`src/rtl/alu_pipe_seq.sv`:
```
// Clocked ALU with valid/ready handshake. Single-cycle ADD/SUB/logic/shift ops and an
// iterative shift-add multiply (one multiplier bit per cycle). Result and flags are
// registered and held until the consumer takes them.
module alu_pipe_seq #(
   parameter int unsigned WIDTH = 16
) (
   input  logic             clk,
   input  logic             rst,
   input  logic             in_valid,
   output logic             in_ready,
   input  logic [WIDTH-1:0] inA,
   input  logic [WIDTH-1:0] inB,
   input  logic             inC,
   input  logic [2:0]       opc,
   output logic             out_valid,
   input  logic             out_ready,
   output logic [WIDTH-1:0] w,
   output logic             zer,
   output logic             neg,
   output logic             cout,
   output logic             ovf
);

   localparam int unsigned SW = $clog2(WIDTH);
   localparam int unsigned CW = $clog2(WIDTH + 1);
   localparam logic [CW-1:0] CntLast = CW'(WIDTH);

   localparam logic [2:0] OpAdd = 3'b000;
   localparam logic [2:0] OpSub = 3'b001;
   localparam logic [2:0] OpAnd = 3'b010;
   localparam logic [2:0] OpOr  = 3'b011;
   localparam logic [2:0] OpXor = 3'b100;
   localparam logic [2:0] OpShl = 3'b101;
   localparam logic [2:0] OpSra = 3'b110;
   localparam logic [2:0] OpMul = 3'b111;

   typedef enum logic [1:0] {StIdle, StMul, StDone} state_e;

   state_e               state_q;
   logic                 out_valid_q;
   logic [WIDTH-1:0]     w_q;
   logic                 zer_q, neg_q, cout_q, ovf_q;
   logic [2*WIDTH-1:0]   acc_q;
   logic [2*WIDTH-1:0]   mcand_q;
   logic [WIDTH-1:0]     mplier_q;
   logic [CW-1:0]        cnt_q;

   logic [WIDTH-1:0]     res_w;
   logic                 res_c;
   logic                 res_v;
   logic [WIDTH:0]       sum;
   logic signed [WIDTH:0] sra_ext;
   logic [SW-1:0]        sh_amt;
   logic [2*WIDTH-1:0]   acc_nxt;

   assign in_ready  = (state_q == StIdle);
   assign out_valid = out_valid_q;
   assign w         = w_q;
   assign zer       = zer_q;
   assign neg       = neg_q;
   assign cout      = cout_q;
   assign ovf       = ovf_q;

   assign sh_amt  = inB[SW-1:0];
   // Add the shifted multiplicand when the current multiplier LSB is set.
   assign acc_nxt = mplier_q[0] ? (acc_q + mcand_q) : acc_q;

   // Single-cycle result and flags from the live inputs; used only at the accept edge.
   always_comb begin
      res_w   = '0;
      res_c   = 1'b0;
      res_v   = 1'b0;
      sum     = '0;
      sra_ext = '0;
      unique case (opc)
         OpAdd: begin
            sum   = {1'b0, inA} + {1'b0, inB} + {{WIDTH{1'b0}}, inC};
            res_w = sum[WIDTH-1:0];
            res_c = sum[WIDTH];
            res_v = (inA[WIDTH-1] == inB[WIDTH-1]) && (res_w[WIDTH-1] != inA[WIDTH-1]);
         end
         OpSub: begin
            // Top bit of the widened difference is the borrow.
            sum   = {1'b0, inA} - {1'b0, inB} - {{WIDTH{1'b0}}, inC};
            res_w = sum[WIDTH-1:0];
            res_c = sum[WIDTH];
            res_v = (inA[WIDTH-1] != inB[WIDTH-1]) && (res_w[WIDTH-1] != inA[WIDTH-1]);
         end
         OpAnd: res_w = inA & inB;
         OpOr:  res_w = inA | inB;
         OpXor: res_w = inA ^ inB;
         OpShl: {res_c, res_w} = {1'b0, inA} << sh_amt;
         OpSra: begin
            // Extra guard bit below the LSB catches the last bit shifted out.
            sra_ext        = $signed({inA, 1'b0}) >>> sh_amt;
            {res_w, res_c} = sra_ext;
         end
         OpMul: res_w = '0;
         default: res_w = '0;
      endcase
   end

   // Control FSM, multiply datapath and registered result/flags.
   always_ff @(posedge clk) begin
      if (rst) begin
         state_q     <= StIdle;
         out_valid_q <= 1'b0;
         w_q         <= '0;
         zer_q       <= 1'b0;
         neg_q       <= 1'b0;
         cout_q      <= 1'b0;
         ovf_q       <= 1'b0;
         acc_q       <= '0;
         mcand_q     <= '0;
         mplier_q    <= '0;
         cnt_q       <= '0;
      end else begin
         unique case (state_q)
            StIdle: begin
               if (in_valid) begin
                  if (opc == OpMul) begin
                     acc_q    <= '0;
                     mcand_q  <= {{WIDTH{1'b0}}, inA};
                     mplier_q <= inB;
                     cnt_q    <= '0;
                     state_q  <= StMul;
                  end else begin
                     w_q         <= res_w;
                     zer_q       <= (res_w == '0);
                     neg_q       <= res_w[WIDTH-1];
                     cout_q      <= res_c;
                     ovf_q       <= res_v;
                     out_valid_q <= 1'b1;
                     state_q     <= StDone;
                  end
               end
            end
            StMul: begin
               if (cnt_q == CntLast) begin
                  w_q         <= acc_q[WIDTH-1:0];
                  zer_q       <= (acc_q[WIDTH-1:0] == '0);
                  neg_q       <= acc_q[WIDTH-1];
                  cout_q      <= |acc_q[2*WIDTH-1:WIDTH];
                  ovf_q       <= 1'b0;
                  out_valid_q <= 1'b1;
                  state_q     <= StDone;
               end else begin
                  acc_q    <= acc_nxt;
                  mcand_q  <= mcand_q << 1;
                  mplier_q <= mplier_q >> 1;
                  cnt_q    <= cnt_q + 1'b1;
               end
            end
            StDone: begin
               if (out_ready) begin
                  out_valid_q <= 1'b0;
                  state_q     <= StIdle;
               end
            end
            default: state_q <= StIdle;
         endcase
      end
   end

endmodule

```
`config.mk`:
```
export PLATFORM = ihp-sg13g2
export DESIGN_NAME = alu_pipe_seq
export DESIGN_NICKNAME = d
export VERILOG_FILES = /design/src/rtl/alu_pipe_seq.sv
export SDC_FILE = /design/constraint.sdc
export NUM_CORES = 1
export LEC_CHECK = 0
export ABC_AREA = 1
export BUFFER_PORTS_ARGS = -buffer_cell sg13g2_buf_2
export CELL_PAD_IN_SITES_DETAIL_PLACEMENT = 1
export CELL_PAD_IN_SITES_GLOBAL_PLACEMENT = 1
export CORE_MARGIN = 22
export CORE_UTILIZATION = 51
export CTS_CLUSTER_DIAMETER = 30
export CTS_CLUSTER_SIZE = 6
export DETAILED_ROUTE_END_ITERATION = 8
export GPL_TIMING_DRIVEN = 0
export PLACE_DENSITY = 0.86
export SYNTH_ARGS = -nofsm -noshare
export SYNTH_HDL_FRONTEND = slang
export SYNTH_SLANG_ARGS = --single-unit
export TNS_END_PERCENT = 30
```
`constraint.sdc`:
```
create_clock -name clk -period 7.1 [get_ports clk]
set_clock_uncertainty 0.15 [all_clocks]
set_input_delay 0.71 -clock clk [delete_from_list [all_inputs] [get_ports clk]]
set_output_delay 0.71 -clock clk [all_outputs]
set_load 0.01 [all_outputs]
```
* Word level (Yosys, flattened, before mapping) *
Cells that the tools add are included.
W data, S select, Z words.

storage, ports and cells
  register bits = 108

operators by class
  add/subtract/negate cells = 6
  equality and inequality tests = 21
  shift-type cells = 2
  mux-type cells = 50
  bitwise gates (word level) = 3
  reductions and logical operators = 14

operators with widths
  operator              count
  $mux W32              7
  $pmux W16 S8          1
  $pmux W32 S2          2
  $mux W16              6
  $pmux W16 S2          2
  $add A32 B32 Y32      1
  $logic_not A16 Y1     2
  $add A16 B16 Y17      1
  $add A17 B1 Y17       1
  $shl A16 B4 Y17       1
  $sshr A17 B4 Y17      1
  $sub A16 B16 Y17      1
  $sub A17 B1 Y17       1
  $and A16 B16 Y16      1
  $mux W1               16
  $or A16 B16 Y16       1
  $reduce_or A16 Y1     1
  $xor A16 B16 Y16      1
  $mux W5               3
  $eq A3 B3 Y1 const B  4
  $ne A2 B2 Y1 const B  6
  $pmux W1 S2           5
  $pmux W5 S2           1
  $reduce_and A5 Y1     2
  other kinds (20)      28

* Depth between registers and ports, before layout *
Gate-level depths: netlist (run 1).

  word-level depth = 8
  depth in mapped cells = 37

* Worst setup path after synthesis (run 1) *
No wires, ideal clock.

  path kind = input-to-reg
  start = input inB[0]
  end = register zer_q (netlist: zer)
  library setup time = 122 ps
  arrival time = 2732 ps
  required time = 6828 ps
  slack = 4096 ps
  cell stages on the path = 26
  path through = buf_16 -> nand2_2 -> inv_1 -> o21ai_1 -> xnor2_1 -> nor2_2 -> a21oi_2 -> nand2_2 -> nand4_1 -> o21ai_1 -> nand3b_1 -> o21ai_1 -> nand2_2 -> o21ai_1 -> nand3_1 -> o21ai_1 -> nand2_2 -> o21ai_1 -> nand3_1 -> o21ai_1 -> xnor2_1 -> nor2_2 -> nor3_2 -> nand2_1 -> nand2b_1 -> a21oi_2

between the ends
  word-level cells in the longest chain between the ends = 7
  elaborated cells on any way between the ends = 14
  those cells by class = add/sub: 4; shift: 2; mux: 4; bitwise: 3; reduce/logical: 1

ends and longest elaborated chain
  element                                               RTL line  source
  from (decl)                                           12        input logic [WIDTH-1:0] inB,
  $sub A16 B16 Y17 or $add A16 B16 Y17 (tied branches)  84, 77
  $sub A17 B1 Y17 or $add A17 B1 Y17 (tied branches)    84, 77
  $pmux W16 S8 (*)                                      75        unique case (opc)
  $logic_not A16 Y1 (*)                                 129       zer_q <= (res_w == '0);
  $mux W1 (*)                                           121       if (opc == OpMul) begin
  $mux W1 (*)                                           120       if (in_valid) begin
  $pmux W1 S2 (*)                                       118       unique case (state_q)
  to (signal assigned)                                  129
  to (signal assigned)                                  141       zer_q <= (acc_q[WIDTH-1:0] == '0);
  to (decl)                                             42        logic zer_q, neg_q, cout_q, ovf_q;

Mark *: on every way between the ends. The rest lies on a longest branch, timed or not. The select of a mux whose other input is x is not followed.
A chain may end at the register's enable or synchronous reset.

* Worst setup path after layout (run 1) *
  start = input inB[3]
  end = register zer_q (netlist: zer)

Same word-level chain as after synthesis.

==> run_results.csv, run 1 <==
group,metric,value,unit
finish,final_layout_size_suffix_gt1_share,7.476,%
worst_setup_path,critical_path.top_delay_family,"simple AND/OR/NAND/NOR gates",
worst_setup_path,reg2reg_depth,32,
sta,hold_viol,0,
global_routing,grt_pass1_vias,11110,
job,cap_violations,0,
logic_synthesis,synthCells,1540,
floorplan,taps,0,
route,drcViolationCount,0,
clock_tree,htreeDepth,4,
worst_setup_path,crit_fanout,8,
clock_tree,clock_latency,0.31,ns
route,wl_metal3,20.51,mm
route,via_count,11300,
logic_synthesis,synth_common_cells,"263 x nand2_1, 245 x a21oi_1, 176 x nor2_1",
logic_synthesis,syn_area,0.01742,mm²
min_path,hold_path_class,"flop to flop",
clock_tree,clockBufferDepth,2,
logic_synthesis,yosysSeqAreaShare,30.09,%
worst_setup_path,crit_buf_inv,5,
clock_tree,cts.sinks,107,
logic_synthesis,synth_top_area_share,30.09,%
global_routing,grt_pass1_wl,79.19,mm
min_path,holdCritStartpoint,"w[12]",
clock_tree,cts_resized,0,
place,hpwl,44.09,mm
floorplan,die_x,228.8,µm
clock_tree,clkTransAtPathRegs,0.03,ns
route,first_pass_iters,6,
place,portBuffers,39,
pwr,power.internal,1.302,mW
run_status,status,"complete, but fails checks",
pwr,p_switching,414.5,µW
pwr,p_clk_share,30.3,%
place,dp.cells,1757,
pwr,power_leakage,717.4,nW
floorplan,initial_core_util,52.08,%
worst_setup_path,end_kind,"flop",
clock_tree,root_buffer,"buf_8",
sta,drv_fanout,1,
worst_setup_path,crit_required,7.12,ns
sta,finalSetupViolCount,0,
pwr,combPwrFrac,18.7,%
logic_synthesis,yosys.cell_types.count,37,
finish,syn2layout_area_growth,13.91,%
global_routing,track_usage,13.46,%
sta,final-max-slew-violation-count,0,
logic_synthesis,synth.area.top_cells,"dfrbpq_1 30%, a21oi_1 13%, nand2_1 11%",
sta,clock.fmax,0.2764,GHz
logic_synthesis,synthFlopType,"dfrbpq_1",
worst_setup_path,crit_arrival,3.64,ns
global_routing,grt_max_degree,17,
place,gp_congestion,0.5481,
worst_setup_path,slowest_stage,"o21ai_1",
clock_tree,cts_setup_buffers,0,
logic_synthesis,synth_area_leader_cell,"dfrbpq_1",
min_path,whs_path_depth,2,
finish,fillers,2682,
logic_synthesis,yosys_warnings,1,
route,vias_per_cell,6.354,
worst_setup_path,r2r_start,"acc_q[0]",
route,wl_metal4,5.446,mm
worst_setup_path,crit_path_start_kind,"input port",
floorplan,die-area,0.05235,mm²
route,drtIter0Drc,750,
finish,fin_nets,1816,
pwr,ir_drop,3.611,mV
logic_synthesis,synth.avg_cell_area,11.31,µm²
floorplan,fp.dieH,228.8,µm
floorplan,io_pins,62,
worst_setup_path,cp.depth,26,
sta,rsz0062_at_grt,"no",
sta,setup_tns,0,ns
clock_tree,tritoncts,"done",
floorplan,placeableCoreArea,0.03344,mm²
run_status,violations,"fanout limit",
route,routed_wl,52.59,mm
logic_synthesis,ys_ff_latch,107,
worst_setup_path,rrSetupSlack,4.14,ns
clock_tree,cts_buffers,17,
finish,fin_cells,1779,
route,ant_nets,0,
finish,diodes,0,
route,metal2Wirelength,26.61,mm
sta,relSlewSlack,73.90,%
pwr,seqPwrFrac,50.9,%
pwr,power,1.717,mW
pwr,power_density,86.54,mW/mm²
route,wl_per_cell,29.56,µm
sta,fin_crit_sh,50.95,%
worst_setup_path,path_common_cell,"o21ai_1",
global_routing,overflow,0,
min_path,whs_endpoint,"w[12]",
clock_tree,hold_buffers,0,
logic_synthesis,synth.most_common_cell,"nand2_1",
floorplan,row_count,48,
worst_setup_path,path_class,"input port to flop",
sta,worst_slew_pin_slew,0.6544,ns
worst_setup_path,cpPeakStageDelay,0.19,ns
pwr,power_switching_share,24.14,%
global_routing,antenna_found_initial,0,
sta,finalCriticalPeriod,3.617,ns
worst_setup_path,reg2reg_to,"acc_q[30]",
-- power by group through the flow --
stage / clock network, mW / registers, mW / logic (mW)
detailed placement: 0 / 0.882 / 0.313
global route: 0.552 / 0.877 / 0.354
floorplan: 0 / 0.878 / 0.202
finish: 0.521 / 0.875 / 0.321
global placement: 0 / 0.881 / 0.291
CTS: 0.530 / 0.875 / 0.316
-- through the flow --
step                      hold WS [ns]  worst slack (ns)  cell area [µm²]  utilization, %
after floorplan                 0.1294             4.096            18190               -
after global placement          0.1439             3.438            18540           55.44
after detailed placement        0.1481             3.259            19060           57.00
after CTS                       0.1589             3.549            19840           59.33
after global routing            0.1802             3.253            19840           59.33
final                           0.1539             3.483            19840           59.33
-- registers in the layout, indices dropped and copies added (netlist names) --
| signal | flops |
|---|---|
| acc_q | 32 |
| mcand_q | 32 |
| mplier_q | 16 |
| w | 16 |
| cnt_q | 5 |
| state_q | 2 |
| cout | 1 |
| out_valid | 1 |
| ovf | 1 |
| zer | 1 |
-- layout by cell type (no fill, tap or decap) --
master,n
inv_1,166
a21oi_1,245
nand2b_2,5
nand3b_1,13
inv_2,1
buf_1,160
a22oi_1,15
buf_2,44
tiehi,107
nor3_1,18
buf_8,4
a21o_2,1
nand3_1,83
nand2_1,263
nand4_1,8
nor4_1,15
o21ai_1,147
dfrbpq_1,107
xnor2_1,28
nor3_2,1
buf_16,17
or2_1,11
xor2_1,9
inv_4,1
and2_1,6
nand2b_1,21
nor2_2,6
nor2_1,176
a21o_1,14
nor2b_1,17
inv_8,1
mux2_1,4
a221oi_1,11
a21oi_2,3
nand2_2,48
and3_1,2
nor2b_2,1
-- area by class of cell --
type,instances,area (µm²),area share (%)
clock buffers,17,749.3,3.777
tie cells,107,776.6,3.914
plain buffers,97,800.2,4.033
flip-flops and latches,107,5242,26.42
inverters,164,912.6,4.600
repair buffers,111,876.4,4.417
clock inverters,5,27.22,0.1372
multi-input cells,1171,10460,52.70
-- how the worst max path moves through the flow --
stage,slack [ns],start,end
after floorplan,4.10,inB[0],zer
after global placement,3.44,inA[0],w[15]
after detailed placement,3.26,inB[3],w[15]
after CTS,3.55,inB[3],w[15]
after global routing,3.25,inB[3],w[15]
final,3.48,inB[3],zer
-- logic make-up after synthesis --
| group | Yosys count | share of synthesized area, % |
|---|---|---|
| muxes | 4 | 0.4167 |
| other | 1 | 0.04167 |
| and+or+nand+nor | 694 | 32.91 |
| xor gates and xnor gates | 37 | 3.083 |
| AOI/OAI and AO/OA | 436 | 23.62 |
| buffers and inverters | 261 | 9.834 |
| DFF | 107 | 30.09 |
-- tightest hold or removal path: cells and delay by family (launching register included) --
kind / cells / cell delay, ns
AND/OR/NAND/NOR: 1 / 0.04
flip-flops: 1 / 0.17
AO/OA/AOI/OAI: 1 / 0.05
-- routing by layer --
layer	share of wire, %	global-route usage [%]	up-vias
Metal2	51	35.47	5225
Metal5	0.044	0	-
Metal4	10	2.090	8
Metal3	39	18.48	543
Metal1	-	-	5528
No activity file was read; power rests on OpenSTA's default activity.
==> run 2, diff against run 1 <==
Settings changed: ABC_AREA 1 to 0, CORE_UTILIZATION 51 to 49, PLACE_DENSITY 0.86 to 0.8.
Clock period 7.1 ns to 3.6 ns, I/O delays scaled along.
==> run 2 against run 1 <==
The run still ends with fanout limit unresolved. Via count grew 19%. Final cell count grew 13%. Worst setup slack got worse by 3.2 ns. Global-route usage is essentially flat. Clock-buffer cell count did not move. Register-to-register slack worse by 3.4 ns. Synthesized cell count increased by 13%. Die area is 20% higher. Area after synthesis rose by 21%. Sequential share of layout area shrank 4.3 points.
==> run_results.csv, run 2 <==
group,metric,value,unit
run_status,status,"complete, but fails checks",
run_status,violations,"fanout limit",
route,ant_nets,0,
sta,finalSetupViolCount,0,
route,wl_per_cell,31.59,µm
worst_setup_path,crit_path_start_kind,"input port",
place,gp_congestion,0.5264,
finish,final_layout_size_suffix_gt1_share,6.340,%
route,wl_metal3,25.28,mm
sta,worst_slew_pin_slew,0.4632,ns
clock_tree,clockBufferDepth,2,
logic_synthesis,yosys.cell_types.count,42,
floorplan,die_x,251.0,µm
route,drcViolationCount,0,
logic_synthesis,syn_area,0.02099,mm²
logic_synthesis,synth_top_area_share,24.97,%
clock_tree,htreeDepth,4,
sta,finalCriticalPeriod,3.271,ns
worst_setup_path,reg2reg_to,"acc_q[31]",
floorplan,taps,0,
worst_setup_path,r2r_start,"acc_q[4]",
clock_tree,cts_resized,0,
logic_synthesis,synth.avg_cell_area,12.09,µm²
route,drtIter0Drc,1013,
sta,final-max-slew-violation-count,0,
finish,most-common-layout-cells,"310 x buf_1, 220 x nor2_1, 210 x nand2_1, 199 x a21oi_1, 157 x o21ai_1",
route,routed_wl,63.79,mm
logic_synthesis,yosys_warnings,1,
global_routing,grt_max_degree,17,
finish,reg_top3,"acc_q (32), mcand_q (32)",
finish,syn2layout_area_growth,12.97,%
route,vias_per_cell,6.643,
sta,fin_crit_sh,90.86,%
sta,drv_fanout,1,
finish,diodes,0,
finish,fin_nets,2056,
floorplan,initial_core_util,49.72,%
worst_setup_path,reg2reg_depth,17,
global_routing,overflow,0,
sta,clock.fmax,0.3057,GHz
global_routing,antenna_found_initial,0,
floorplan,row_count,54,
min_path,holdCritStartpoint,"out_ready",
pwr,ir_drop,11.07,mV
logic_synthesis,synth_area_leader_cell,"dfrbpq_1",
route,wl_metal4,4.975,mm
worst_setup_path,crit_fanout,8,
route,metal2Wirelength,33.49,mm
sta,relSlewSlack,81.53,%
clock_tree,cts_buffers,17,
logic_synthesis,yosysSeqAreaShare,24.97,%
logic_synthesis,synth_common_cells,"220 x nor2_1, 210 x nand2_1, 199 x a21oi_1",
finish,fillers,3275,
job,cap_violations,0,
worst_setup_path,rrSetupSlack,0.76,ns
min_path,whs_path_depth,3,
worst_setup_path,crit_required,3.64,ns
finish,final_common_cell,"buf_1",
min_path,hold_path_class,"input port to flop",
route,via_count,13410,
global_routing,grt_pass1_vias,12970,
min_path,whs_endpoint,"state_q[1]",
clock_tree,hold_buffers,0,
clock_tree,cts_setup_buffers,0,
floorplan,placeableCoreArea,0.04223,mm²
global_routing,track_usage,13.41,%
route,first_pass_iters,5,
logic_synthesis,synthCells,1736,
global_routing,grt_pass1_wl,95.44,mm
clock_tree,root_buffer,"buf_8",
clock_tree,clkTransAtPathRegs,0.03,ns
sta,setup_tns,0,ns
worst_setup_path,path_class,"input port to flop",
logic_synthesis,synthFlopType,"dfrbpq_1",
logic_synthesis,synth.area.top_cells,"dfrbpq_1 25%, a21oi_1 8.6%, nor2_1 7.6%",
pwr,power_density,142.8,mW/mm²
logic_synthesis,synth.most_common_cell,"nor2_1",
sta,rsz0062_at_grt,"no",
clock_tree,clock_latency,0.30,ns
place,portBuffers,29,
worst_setup_path,end_kind,"flop",
floorplan,fp.dieH,251.0,µm
pwr,power_leakage,1046,nW
place,placed_area,0.02294,mm²
clock_tree,cts.sinks,107,
sta,whs,0.1413,ns
logic_synthesis,ys_ff_latch,107,
worst_setup_path,crit_arrival,3.31,ns
sta,hold_viol,0,
clock_tree,tritoncts,"done",
finish,fin_area,0.02372,mm²
place,hpwl,53.30,mm
floorplan,die-area,0.06300,mm²
floorplan,io_pins,62,
-- run 2: changes by cell type in the layout (fill, tap and decap cells not counted), moves of 15 or more --
cell      before  now
a21oi_1      245  199
and2_1         6   31
nand2_2       48    1
inv_1        166   71
nor3_1        18   39
nand3_1       83   65
a221oi_1      11   52
a22oi_1       15   45
buf_8          4   26
nand2_1      263  210
buf_1        160  310
xor2_1         9   24
nor2_1       176  220
mux2_1         4   35
-- run 2: area by class of cell --
class                   count  area [µm²]  area share [%]
multi-input cells        1314       12890           54.36
clock buffers              17       749.3           3.159
plain buffers             245        2471           10.42
inverters                  69       381.0           1.606
flip-flops and latches    107        5242           22.10
repair buffers            155        1178           4.965
tie cells                 107       776.6           3.274
clock inverters             5       27.22          0.1147
-- run 2: worst max-delay path, cell delays in order --
cell	delay [ns]
buf_8	0.06
buf_2	0.09
buf_1	0.17
buf_4	0.15
buf_1	0.25
buf_2	0.18
buf_1	0.21
nand2_1	0.13
o21ai_1	0.08
xnor2_1	0.10
a22oi_1	0.12
nand4_1	0.27
nor4_1	0.26
and4_1	0.22
and4_1	0.20
nand4_1	0.15
nor4_1	0.18
a21o_1	0.15
-- run 2: worst max-delay path by stage --
stage                       from    end  slack (ns)  cells after the start
after detailed placement  inB[0]    zer        0.04                     18
after global routing      inB[0]    zer        0.11                     18
after floorplan           inA[5]  w[15]        1.08                     16
after global placement    inA[0]    zer        0.53                     15
after CTS                 inB[0]    zer        0.34                     18
final                     inB[0]    zer        0.33                     18
-- run 2: per-stage QoR --
stage | cells | worst slack (ns) | util [%] | power [mW]
2_1_floorplan | 1842 | 1.078 | - | 2.119
3_3_place_gp | 1871 | 0.5280 | 52.16 | 2.300
3_5_place_dp | 1997 | 0.04173 | 54.33 | 2.347
4_1_cts | 2019 | 0.3360 | 56.17 | 3.393
5_1_grt | 2019 | 0.1110 | 56.17 | 3.507
6_report | 2019 | 0.3291 | 56.17 | 3.388
-- run 2: routing by layer --
layer   track usage (%)  vias to the layer above  part of all wire (%)
Metal1                -                     6460                     -
Metal4            1.090                        8                   7.8
Metal5                0                        -                 0.074
Metal3            18.60                      618                    40
Metal2            36.08                     6327                    52
-- run 2: report_power, final --
part	switching, mW	total [mW]	internal (mW)
Sequential	0.00854	1.65	1.65
Combinational	0.432	0.691	0.258
Clock	0.372	1.04	0.670
-- run 2: cells by family after synthesis --
kind of cell	Yosys count	synth area share, %
simple gates	722	28.72
compound gates	482	23.10
flops	107	24.97
mux	48	5.298
buf+inv	314	13.59
xor+xnor	62	4.287
other cells	1	0.03457
